File: src/rtl/seq_shift_unit_if.sv
// Handshake/result bundle between the control unit (master) and seq_shift_unit (slave).
// SEQ_SHIFT_ABORT_EN adds the abort request line.
interface seq_shift_unit_if #(
    parameter int WIDTH = 16
);
    localparam int AW = $clog2(WIDTH);

    logic             start;
    logic [WIDTH-1:0] operand;
    logic [AW-1:0]    amount;
    logic [1:0]       op;
`ifdef SEQ_SHIFT_ABORT_EN
    logic             abort;
`endif
    logic             busy;
    logic             done;
    logic [WIDTH-1:0] result;
    logic             carry;

    modport master (
        output start, operand, amount, op,
`ifdef SEQ_SHIFT_ABORT_EN
        output abort,
`endif
        input  busy, done, result, carry
    );

    modport slave (
        input  start, operand, amount, op,
`ifdef SEQ_SHIFT_ABORT_EN
        input  abort,
`endif
        output busy, done, result, carry
    );
endinterface

File: src/rtl/seq_shift_unit.sv
// Multi-cycle shift/rotate engine: SLL/SRL/SRA/ROR by 0..WIDTH-1, STEP bits per cycle.
// Optional SEQ_SHIFT_ABORT_EN adds an abort input that drops a running operation.
//
//  state   | meaning
//  --------+-----------------------------------------------------------
//  S_IDLE  | waiting for start; result/carry hold last outcome
//  S_SHIFT | shifting up to STEP positions per cycle, counting down
//  S_DONE  | one-cycle done pulse; result/carry valid
module seq_shift_unit #(
    parameter int WIDTH = 16,
    parameter int STEP  = 1
) (
    input  logic          clk,
    input  logic          reset_n,
    seq_shift_unit_if.slave bus
);
    localparam int            AW     = $clog2(WIDTH);
    localparam logic [AW-1:0] STEP_W = AW'(STEP);

    localparam logic [1:0] OP_SLL = 2'b00;
    localparam logic [1:0] OP_SRL = 2'b01;
    localparam logic [1:0] OP_SRA = 2'b10;

    typedef enum logic [1:0] {
        S_IDLE  = 2'b00,
        S_SHIFT = 2'b01,
        S_DONE  = 2'b10
    } state_t;

    state_t           state_q, state_d;
    logic [AW-1:0]    remaining_q;
    logic [1:0]       op_q;
    logic [WIDTH-1:0] result_q;
    logic             carry_q;

    logic             accept;
    logic             abort_hit;
    logic             last_step;
    logic [AW-1:0]    step_n;
    logic [WIDTH-1:0] shift_val;
    logic             shift_carry;

    // Abort only applies to an operation in flight; in IDLE a start always wins.
`ifdef SEQ_SHIFT_ABORT_EN
    assign abort_hit = bus.abort && (state_q != S_IDLE);
`else
    assign abort_hit = 1'b0;
`endif

    assign accept    = (state_q == S_IDLE) && bus.start;
    assign last_step = (remaining_q <= STEP_W);
    assign step_n    = last_step ? remaining_q : STEP_W;

    // Unrolled chain of single-bit steps; only the first step_n stages are active.
    always_comb begin
        shift_val   = result_q;
        shift_carry = carry_q;
        for (int i = 0; i < STEP; i++) begin
            if (AW'(i) < step_n) begin
                case (op_q)
                    OP_SLL: begin
                        shift_carry = shift_val[WIDTH-1];
                        shift_val   = {shift_val[WIDTH-2:0], 1'b0};
                    end
                    OP_SRL: begin
                        shift_carry = shift_val[0];
                        shift_val   = {1'b0, shift_val[WIDTH-1:1]};
                    end
                    OP_SRA: begin
                        shift_carry = shift_val[0];
                        shift_val   = {shift_val[WIDTH-1], shift_val[WIDTH-1:1]};
                    end
                    default: begin
                        shift_carry = shift_val[0];
                        shift_val   = {shift_val[0], shift_val[WIDTH-1:1]};
                    end
                endcase
            end
        end
    end

    always_ff @(posedge clk or negedge reset_n) begin
        if (!reset_n) begin
            state_q <= S_IDLE;
        end else begin
            state_q <= state_d;
        end
    end

    always_comb begin
        state_d  = state_q;
        bus.busy = 1'b0;
        bus.done = 1'b0;
        case (state_q)
            S_IDLE: begin
                if (bus.start) begin
                    state_d = (bus.amount == '0) ? S_DONE : S_SHIFT;
                end
            end
            S_SHIFT: begin
                bus.busy = 1'b1;
                if (abort_hit) begin
                    state_d = S_IDLE;
                end else if (last_step) begin
                    state_d = S_DONE;
                end
            end
            S_DONE: begin
                bus.busy = 1'b1;
                bus.done = !abort_hit;
                state_d  = S_IDLE;
            end
            default: begin
                state_d = S_IDLE;
            end
        endcase
    end

    // result doubles as the working register so it holds after done until the next accept.
    always_ff @(posedge clk or negedge reset_n) begin
        if (!reset_n) begin
            remaining_q <= '0;
            op_q        <= OP_SLL;
            result_q    <= '0;
            carry_q     <= 1'b0;
        end else if (accept) begin
            remaining_q <= bus.amount;
            op_q        <= bus.op;
            result_q    <= bus.operand;
            carry_q     <= 1'b0;
        end else if ((state_q == S_SHIFT) && !abort_hit) begin
            remaining_q <= remaining_q - step_n;
            result_q    <= shift_val;
            carry_q     <= shift_carry;
        end
    end

    assign bus.result = result_q;
    assign bus.carry  = carry_q;
endmodule
File: src/flat_wrapper.sv
// flat-port wrapper written by rule: the top's interface ports become plain ports
module seq_shift_unit_flat 
#(
    parameter int WIDTH = 16,
    parameter int STEP  = 1
)
  (clk, reset_n, bus_start, bus_operand, bus_amount, bus_op, bus_busy, bus_done, bus_result, bus_carry);
  seq_shift_unit_if #(.WIDTH(WIDTH)) bus_i ();
  input  logic clk;
  input  logic reset_n;
  input wire logic [$bits(bus_i.start)-1:0] bus_start;
  input wire logic [$bits(bus_i.operand)-1:0] bus_operand;
  input wire logic [$bits(bus_i.amount)-1:0] bus_amount;
  input wire logic [$bits(bus_i.op)-1:0] bus_op;
  output wire logic [$bits(bus_i.busy)-1:0] bus_busy;
  output wire logic [$bits(bus_i.done)-1:0] bus_done;
  output wire logic [$bits(bus_i.result)-1:0] bus_result;
  output wire logic [$bits(bus_i.carry)-1:0] bus_carry;
  assign bus_i.start = bus_start;
  assign bus_i.operand = bus_operand;
  assign bus_i.amount = bus_amount;
  assign bus_i.op = bus_op;
  assign bus_busy = bus_i.busy;
  assign bus_done = bus_i.done;
  assign bus_result = bus_i.result;
  assign bus_carry = bus_i.carry;
  seq_shift_unit #(.WIDTH(WIDTH), .STEP(STEP)) u_core (.clk(clk), .reset_n(reset_n), .bus(bus_i));
endmodule
File: config.mk
export PLATFORM = ihp-sg13g2
export DESIGN_NAME = seq_shift_unit_flat
export DESIGN_NICKNAME = d
export VERILOG_FILES = /design/src/rtl/seq_shift_unit_if.sv /design/src/rtl/seq_shift_unit.sv /design/src/flat_wrapper.sv
export SDC_FILE = /design/constraint.sdc
export NUM_CORES = 1
export LEC_CHECK = 0
export BUFFER_PORTS_ARGS = -buffer_cell sg13g2_buf_2
export CAP_MARGIN = 25
export CORE_AREA = 20 20 85 113
export DETAILED_ROUTE_END_ITERATION = 7
export DIE_AREA = 0 0 105 133
export PLACE_DENSITY = 0.79
export SLEW_MARGIN = 25
export SYNTH_ARGS = -nofsm -noshare
export SYNTH_HDL_FRONTEND = slang
export SYNTH_SLANG_ARGS = --single-unit
export TNS_END_PERCENT = 100
File: constraint.sdc
create_clock -name clk -period 1.5 [get_ports clk]
set_input_delay 0.375 -clock clk [delete_from_list [all_inputs] [get_ports clk]]
set_output_delay 0.375 -clock clk [all_outputs]
set_load 0.005 [all_outputs]
==> run metrics, run 1 <==
status finished clean; Worst-path clk slew 0.05 ns; drt first pass iters 4; r2r setup slk 0.35 ns; final worst path period need 1.18 ns; startpoint types flop; pin count of the biggest net entering global routing 9; clk_skew 0.00600 ns; routed len/inst 29.0 um; area of the multi-input gates 0.00136 mm2; Area growth syn-to-layout 17.0%; CTS Hold Bufs 0; Die W 105 um; synthesized area 0.00271 mm2; die area 0.0140 mm2; Area after DPL 0.00308 mm2; clk root buf buf_4; number of H-tree levels 2; VDD IR max 4450 uV; floorplan core area 0.00563 mm2; Fillers 320; Max-Cap Viols 0; R2R depth 5; post-synthesis register bit count 25; Post-DRT Antenna Nets 0; final setup vio count 0; Post-Syn Nets 156; PortBufs 43; Iter 0 DRT Violations 104; Rows 23; via/cell ratio 6.07; CTS max path bufs 2; TNS Setup 0 ns; Worst-Margin Slew 0.240 ns; CTS Buf Count 5; CTS Sinks 25; share of post-route cells with drive strength above 1 32.4%; CTS tree built; hold worst-path end u_core.bus.carry$_DFFE_PN0P_; final worst slack 0.317 ns; Yosys top cell area share 45.2%; Worst-Skew Late Latency 0.20 ns; RSZ-0062 raised after global routing no; drt total wl 5.45 mm; WP data arrival 0.81 ns; Vias 1,142; GRT Residual Overflow 0; hold path depth 1; DRC 0; Yosys cell types 28; Top Ports 44; Critical R2R Capture u_core.bus.result[6]$_DFFE_PN0P_; HP Start u_core.bus.carry$_DFFE_PN0P_; fmax 846 MHz; Post-DP HPWL 4.45 mm; Critical Path Fanout Max 8; Nets 212; count leader, synth mux2_1; Hold Fails Final Rpt 0; Initial Util 48.1%; Rel. slew slack 90.4%; DP Worst Slack 0.170 ns; pins over their slew limit 0; post-CTS setup buffers 0; vias in the first global route 1,223; Synth Flop Type dfrbpq_1; Resized Gates After CTS 0; Worst EP required 1.12 ns; CP Class reg -> out; max-fanout violation count 0; top cells by count, synth mux2_1, dfrbpq_1, o21ai_1; Power Total 3.47 mW; Total GRT Usage 5.62%; # diodes 0; antenna violations before repair 0; Synth area leaders dfrbpq_1, mux2_1, mux2_2, o21ai_1, a21oi_1; Crit Reg-Reg Startpoint u_core.state_q[1]$_DFFE_PN0P_; GPL Wtd Cong 0.528; Hold WS 0.323 ns; Chip Height 133 um; leak pwr 171 nW; Mapped Cells 131; Power Dens Cells 1090 mW/mm2; first-pass GRT wire length 8.40 mm; synth warn 1; post-route cell area 0.00317 mm2; Avg Synthesized Cell Area 20.7 um2; area leader, netlist dfrbpq_1; hold crit path type reg -> reg; tap cells 0; Setup crit end kind output port; FF+latch area 0.00122 mm2; register area share after synthesis 45.2%; fin crit share 78.8%
==> worst max-delay path: stages (launching register included) <==
cell and delay, ns:
dfrbpq_1 0.28, inv_1 0.14, nor2_1 0.09, buf_2 0.09
==> metal layers <==
| layer | global-route usage (%) | vias up | wire length, um |
|---|---|---|---|
| Metal4 | 0 | 0 | 58 |
| Metal1 | - | 607 | - |
| Metal2 | 15.2 | 515 | 3160 |
| Metal5 | 0 | - | 0 |
| Metal3 | 8.16 | 20 | 2240 |
==> through the flow <==
step / cells / util [%]
after floorplan: 131 / -
after global placement: 180 / 54.8
after detailed placement: 180 / 54.8
after CTS: 188 / 56.3
after global routing: 188 / 56.3
final: 188 / 56.3
==> power breakdown <==
group / internal (mW) / switching, mW
Sequential: 1.38 / 0.231
Clock: 0.129 / 0.152
Combinational: 0.995 / 0.577
Total: 2.51 / 0.959
==> flip-flops by register name, indices dropped and copies added, names as in the netlist <==
signal,count
u_core.bus.carry,1
u_core.bus.result,16
u_core.op_q,2
u_core.remaining_q,4
u_core.state_q,2
==> how the worst max path moves through the flow <==
stage / from / endpoint / slack [ns] / depth (start not counted)
floorplan: bus_start / u_core.bus.result[0]$_DFFE_PN0P_ / 0.36 / 5
global placement: bus_start / u_core.bus.result[5]$_DFFE_PN0P_ / 0.22 / 6
detailed placement: bus_start / u_core.bus.result[2]$_DFFE_PN0P_ / 0.17 / 6
CTS: u_core.state_q[1]$_DFFE_PN0P_ / bus_done / 0.31 / 3
global route: u_core.state_q[1]$_DFFE_PN0P_ / bus_done / 0.25 / 3
finish: u_core.state_q[1]$_DFFE_PN0P_ / bus_done / 0.32 / 3
==> layout make-up <==
class                   instances  share of cell area [%]
clock buffers                   5                    2.29
inverters                       3                   0.515
flip-flops and latches         25                    38.6
clock inverters                 3                   0.515
multi-input cells              97                    42.8
repair buffers                 55                    15.3
==> layout by cell type, fill, tap and decap left out, types with 2 or more instances in the layout <==
cell type,n
dfrbpq_1,25
nand2_1,2
inv_1,6
a22oi_1,2
or2_1,2
a21oi_1,7
o21ai_1,9
a21o_1,3
mux2_2,6
and2_1,3
nor3_1,3
nor2_1,4
buf_1,10
mux2_1,42
nand2b_1,3
buf_2,44
nor2_2,2
nand2_2,2
buf_4,6
==> kinds of logic after synthesis <==
kind of cell	share of synthesized area (%)
buffers and inverters	4.82
XOR/XNOR	0.535
AND/OR/NAND/NOR	9.43
flip-flops	45.2
AO/OA/AOI/OAI	7.56
multiplexers	32.5
(Power assumes the default switching activity.)
==> inputs of run 2 (changes only) <==
clock period = 1.1 ns   (was 1.5 ns; I/O delays follow)
==> run metrics, run 2 (synthesis gave the netlist of run 1 again) <==
share of post-route cells with drive strength above 1 34.9% (+2.4 points); RSZ-0062 raised after global routing no; Setup crit end kind output port; CTS tree built; Worst path most repeated cell buf_2; Iter 0 DRT Violations 86 (-17%); Metal3 Use GR 7.45% (-0.71 points); leak pwr 169 nW (-1.2%); drt first pass iters 4 (unchanged); Resized Gates After CTS 1 (+1); Rel. slew slack 91.4% (+0.96 points); final setup vio count 0 (unchanged); # diodes 0 (unchanged); number of H-tree levels 2 (unchanged); clk_skew 0.00536 ns (-0.000638 ns); CTS max path bufs 2 (unchanged); floorplan core area 0.00563 mm2 (unchanged); Rows 23 (unchanged); VDD IR max 14,400 uV (+220%); tap cells 0 (unchanged); post-CTS setup buffers 0 (unchanged); Worst-Margin Slew 0.216 ns (-0.0242 ns); Power Total 4.83 mW (+39%); max reg flops 16 (unchanged); DRC 0 (unchanged); antenna violations before repair 0 (unchanged); GPL Wtd Cong 0.528 (about the same); Metal2 Track Usage GR 14.5% (-0.66 points); first-pass GRT wire length 7.80 mm (-7.1%); Critical Path Fanout Max 7 (-1); most frequent cells in the layout buf_2, mux2_1, dfrbpq_1; pins over their slew limit 0 (unchanged); CP top delay family flip-flops; DP Worst Slack 0.00630 ns (-0.164 ns); Hold Fails Final Rpt 0 (unchanged); Max-Cap Viols 0 (unchanged); Top Ports 44 (unchanged); Total GRT Usage 5.27% (-0.35 points); CP Class reg -> out; CP bufs+invs 2 (unchanged); Worst-Skew Late Latency 0.19 ns (about the same); CTS Hold Bufs 0 (unchanged); Nets 216 (+1.9%); Most Crowded Layer GR Metal2; Worst EP required 0.82 ns (-0.30 ns); CTS Sinks 25 (unchanged); vias in the first global route 1,155 (-5.6%); WP data arrival 0.76 ns (-0.05 ns); max-fanout violation count 0 (unchanged); Worst-path clk slew 0.05 ns (about the same); PortBufs 43 (unchanged); Die W 105 um (unchanged); final worst slack 0.0612 ns (-0.256 ns); grt Metal4 use 0% (unchanged); cell breakdown of the critical path buf_2 > xor2_1 > buf_2; pin count of the biggest net entering global routing 9 (unchanged); die area 0.0140 mm2 (unchanged); GRT Residual Overflow 0 (unchanged); Area growth syn-to-layout 19.5%; clk root buf buf_4; drt total wl 5.28 mm (-3.3%); maximum single-stage delay on the critical path 0.23 ns (-0.05 ns); Chip Height 133 um (unchanged); Post-DRT Antenna Nets 0 (unchanged); hold crit path type in -> reg; Initial Util 48.1% (unchanged); Power Dens Cells 1490 mW/mm2 (+36%); via/cell ratio 5.98 (-1.6%); status finished clean; startpoint types flop; commonest non-fill, non-tap cell in the layout buf_2; Vias 1,148 (+0.53%); TNS Setup 0 ns (unchanged); fin crit share 94.4%; final core utilization 57.6% (+1.2 points); Post-DP HPWL 4.35 mm (-2.2%); CTS Buf Count 5 (unchanged); Slowest cell on crit path dfrbpq_1; routed len/inst 27.5 um (-5.3%); final worst path period need 1.04 ns; fmax 963 MHz
-- run 2: cell types whose count changed in the layout (fill, tap and decap cells not counted) --
| cell | previous run | this run |
|---|---|---|
| buf_1 | 10 | 8 |
| buf_8 | 0 | 2 |
| buf_2 | 44 | 48 |
-- run 2: metal layers --
layer / share of wire (%) / wire length [um]
Metal5: 0 / 0
Metal2: 57 / 3020
Metal3: 41 / 2190
Metal4: 1.2 / 63
-- run 2: area by class of cell --
class                      count  area (um2)
timing repair buffer          59         555
clock buffer                   5        72.6
inverter                       3        16.3
multi-input combinational     97        1360
fill                         310        2390
sequential                    25        1220
clock inverter                 3        16.3
-- run 2: worst paths after layout --
path / cells past startpoint / startpoint / endpoint / slack (ns)
worst max-delay path: 3 / u_core.state_q[0]$_DFFE_PN0P_ / bus_busy / 0.06
worst max register to register: 5 / u_core.op_q[1]$_DFFE_PN0P_ / u_core.bus.result[5]$_DFFE_PN0P_ / 0.10
worst min-delay path: 2 / bus_op[1] / u_core.op_q[1]$_DFFE_PN0P_ / 0.28
min in group asynchronous: 1 / reset_n / u_core.bus.result[1]$_DFFE_PN0P_ / 0.32
worst min register to register: 1 / u_core.bus.carry$_DFFE_PN0P_ / u_core.bus.carry$_DFFE_PN0P_ / 0.33
max in group asynchronous: 2 / reset_n / u_core.bus.result[6]$_DFFE_PN0P_ / 0.55
-- run 2: through the flow --
| step | instances | instance area (um2) | hold slack (ns) |
|---|---|---|---|
| after floorplan | 131 | 2710 | 0.307 |
| after global placement | 184 | 3150 | 0.315 |
| after detailed placement | 184 | 3150 | 0.321 |
| after CTS | 192 | 3240 | 0.269 |
| after global routing | 192 | 3240 | 0.264 |
| final | 192 | 3240 | 0.277 |
-- run 2: report_power, final --
group,internal (mW),switching (mW)
clock network,0.176,0.200
registers,1.89,0.280
logic,1.46,0.826
total,3.53,1.31
==> inputs of run 3 (changes only) <==
PLACE_DENSITY = 0.72   (was 0.79)
==> run metrics, run 3 (synthesis gave the netlist of run 1 again) <==
tap cells 0 (unchanged); vias in the first global route 1,189 (+2.9%); pins over their slew limit 0 (unchanged); via/cell ratio 5.94 (-0.61%); Nets 216 (unchanged); GRT Residual Overflow 0 (unchanged); number of H-tree levels 2 (unchanged); R2R depth 5 (unchanged); Worst-Skew Late Latency 0.20 ns (about the same); Hold Fails Final Rpt 0 (unchanged); drt total wl 5.57 mm (+5.5%); leak pwr 167 nW (-0.95%); CTS Buf Count 5 (unchanged); final worst slack 0.0868 ns (+0.0256 ns); r2r setup slk 0.09 ns (about the same); Setup crit end kind flop; Rows 23 (unchanged); Initial Util 48.1% (unchanged); floorplan core area 0.00563 mm2 (unchanged); Critical Path Stages 5 (+2); CTS tree built; GPL Wtd Cong 0.508 (-3.7%); Post-DRT Antenna Nets 0 (unchanged); status finished clean; most frequent cells in the layout buf_2, mux2_1, dfrbpq_1; startpoint types flop; post-route cell area 0.00327 mm2 (+1.0%); Worst-Margin Slew 0.232 ns (+0.0167 ns); Worst EP required 1.18 ns (+0.36 ns); routed len/inst 29.0 um (+5.5%); commonest non-fill, non-tap cell in the layout buf_2; fin crit share 92.1% (-2.3 points); placed cells 184 (unchanged); CTS max path bufs 2 (unchanged); PortBufs 43 (unchanged); maximum single-stage delay on the critical path 0.19 ns (-0.04 ns); Total GRT Usage 5.71% (+0.44 points); Power Dens Cells 1510 mW/mm2 (+1.2%); clk root buf buf_4; clk_skew 0.00437 ns (-0.000993 ns); pin count of the biggest net entering global routing 9 (unchanged); fmax 987 MHz (+2.5%); die area 0.0140 mm2 (unchanged); Iter 0 DRT Violations 83 (-3.5%); Slowest cell on crit path dfrbpq_1; hold crit path type in -> reg; # diodes 0 (unchanged); share of post-route cells with drive strength above 1 34.4% (-0.52 points); Vias 1,141 (-0.61%); Critical R2R Capture u_core.bus.result[3]$_DFFE_PN0P_; Worst path most repeated cell mux2_1; Worst-path clk slew 0.05 ns (about the same); drt first pass iters 4 (unchanged); Rel. slew slack 90.7% (-0.66 points); final worst path period need 1.01 ns (-0.0256 ns); CTS Hold Bufs 0 (unchanged); Top Ports 44 (unchanged); antenna violations before repair 0 (unchanged); first-pass GRT wire length 8.35 mm (+7.0%); Area growth syn-to-layout 20.7%; DP Worst Slack 0.0205 ns (+0.0142 ns); Area after DPL 0.00318 mm2 (+1.0%); DRC 0 (unchanged); CP Class reg -> reg; CTS Sinks 25 (unchanged); final setup vio count 0 (unchanged); TNS Setup 0 ns (unchanged); VDD IR max 9980 uV (-31%); Max-Cap Viols 0 (unchanged); CP top delay family multiplexers; max reg flops 16 (unchanged); Critical Path Fanout Max 8 (+1); max-fanout violation count 0 (unchanged); CP bufs+invs 1 (-1); cell breakdown of the critical path nor2_2 > buf_8 > mux2_1 > mux2_1 > mux2_1; Crit Reg-Reg Startpoint u_core.op_q[1]$_DFFE_PN0P_; Critical Path Sink u_core.bus.result[3]$_DFFE_PN0P_; WP data arrival 1.09 ns (+0.33 ns); Die W 105 um (unchanged); post-route insts no fill 192 (unchanged); worst setup path startpoint u_core.op_q[1]$_DFFE_PN0P_; Power Total 4.94 mW (+2.3%); Chip Height 133 um (unchanged); Post-DP HPWL 4.49 mm (+3.4%); RSZ-0062 raised after global routing no
-- run 3: cell count changes in the layout (fill, tap and decap cells not counted) --
cell and change:
dfrbpq_1 -1, buf_8 +2, dfrbpq_2 +1, buf_4 +1, buf_1 +2, buf_2 -5
-- run 3: per-stage QoR --
stage	util, %	hold WS (ns)
6_report	58.1	0.264
5_1_grt	58.1	0.245
3_5_place_dp	56.5	0.321
2_1_floorplan	-	0.307
4_1_cts	58.1	0.259
3_3_place_gp	56.5	0.320
-- run 3: worst min-delay path by stage --
| stage | start | to | slack, ns | cells after the start |
|---|---|---|---|---|
| detailed placement | u_core.bus.carry$_DFFE_PN0P_ | u_core.bus.carry$_DFFE_PN0P_ | 0.32 | 1 |
| CTS | bus_op[0] | u_core.op_q[0]$_DFFE_PN0P_ | 0.26 | 2 |
| global route | bus_op[0] | u_core.op_q[0]$_DFFE_PN0P_ | 0.24 | 2 |
| global placement | u_core.bus.carry$_DFFE_PN0P_ | u_core.bus.carry$_DFFE_PN0P_ | 0.32 | 1 |
| finish | bus_op[0] | u_core.op_q[0]$_DFFE_PN0P_ | 0.26 | 2 |
| floorplan | u_core.bus.carry$_DFFE_PN0P_ | u_core.bus.carry$_DFFE_PN0P_ | 0.31 | 1 |
-- run 3: what timing repair did --
action | in CTS | in global routing
gates resized for setup | 0 | 1
setup buffers | 0 | 0
endpoints found under the setup margin | 0 | 3
-- run 3: metal layers --
layer / up-vias / GRT usage [%] / wire length (um)
Metal4: 0 / 0 / 73
Metal1: 613 / - / -
Metal5: - / 0 / 0
Metal2: 508 / 15.7 / 3190
Metal3: 20 / 8.13 / 2310
-- run 3: area by class of cell --
class / instances / area, um2
timing repair buffer: 59 / 586
inverter: 3 / 16.3
multi-input combinational: 97 / 1360
sequential: 25 / 1230
clock buffer: 5 / 72.6
clock inverter: 3 / 16.3
fill: 308 / 2360
-- run 3: power by group --
part | internal [mW] | switching (mW)
logic | 1.52 | 0.858
clock network | 0.176 | 0.200
registers | 1.89 | 0.297
total | 3.59 | 1.35
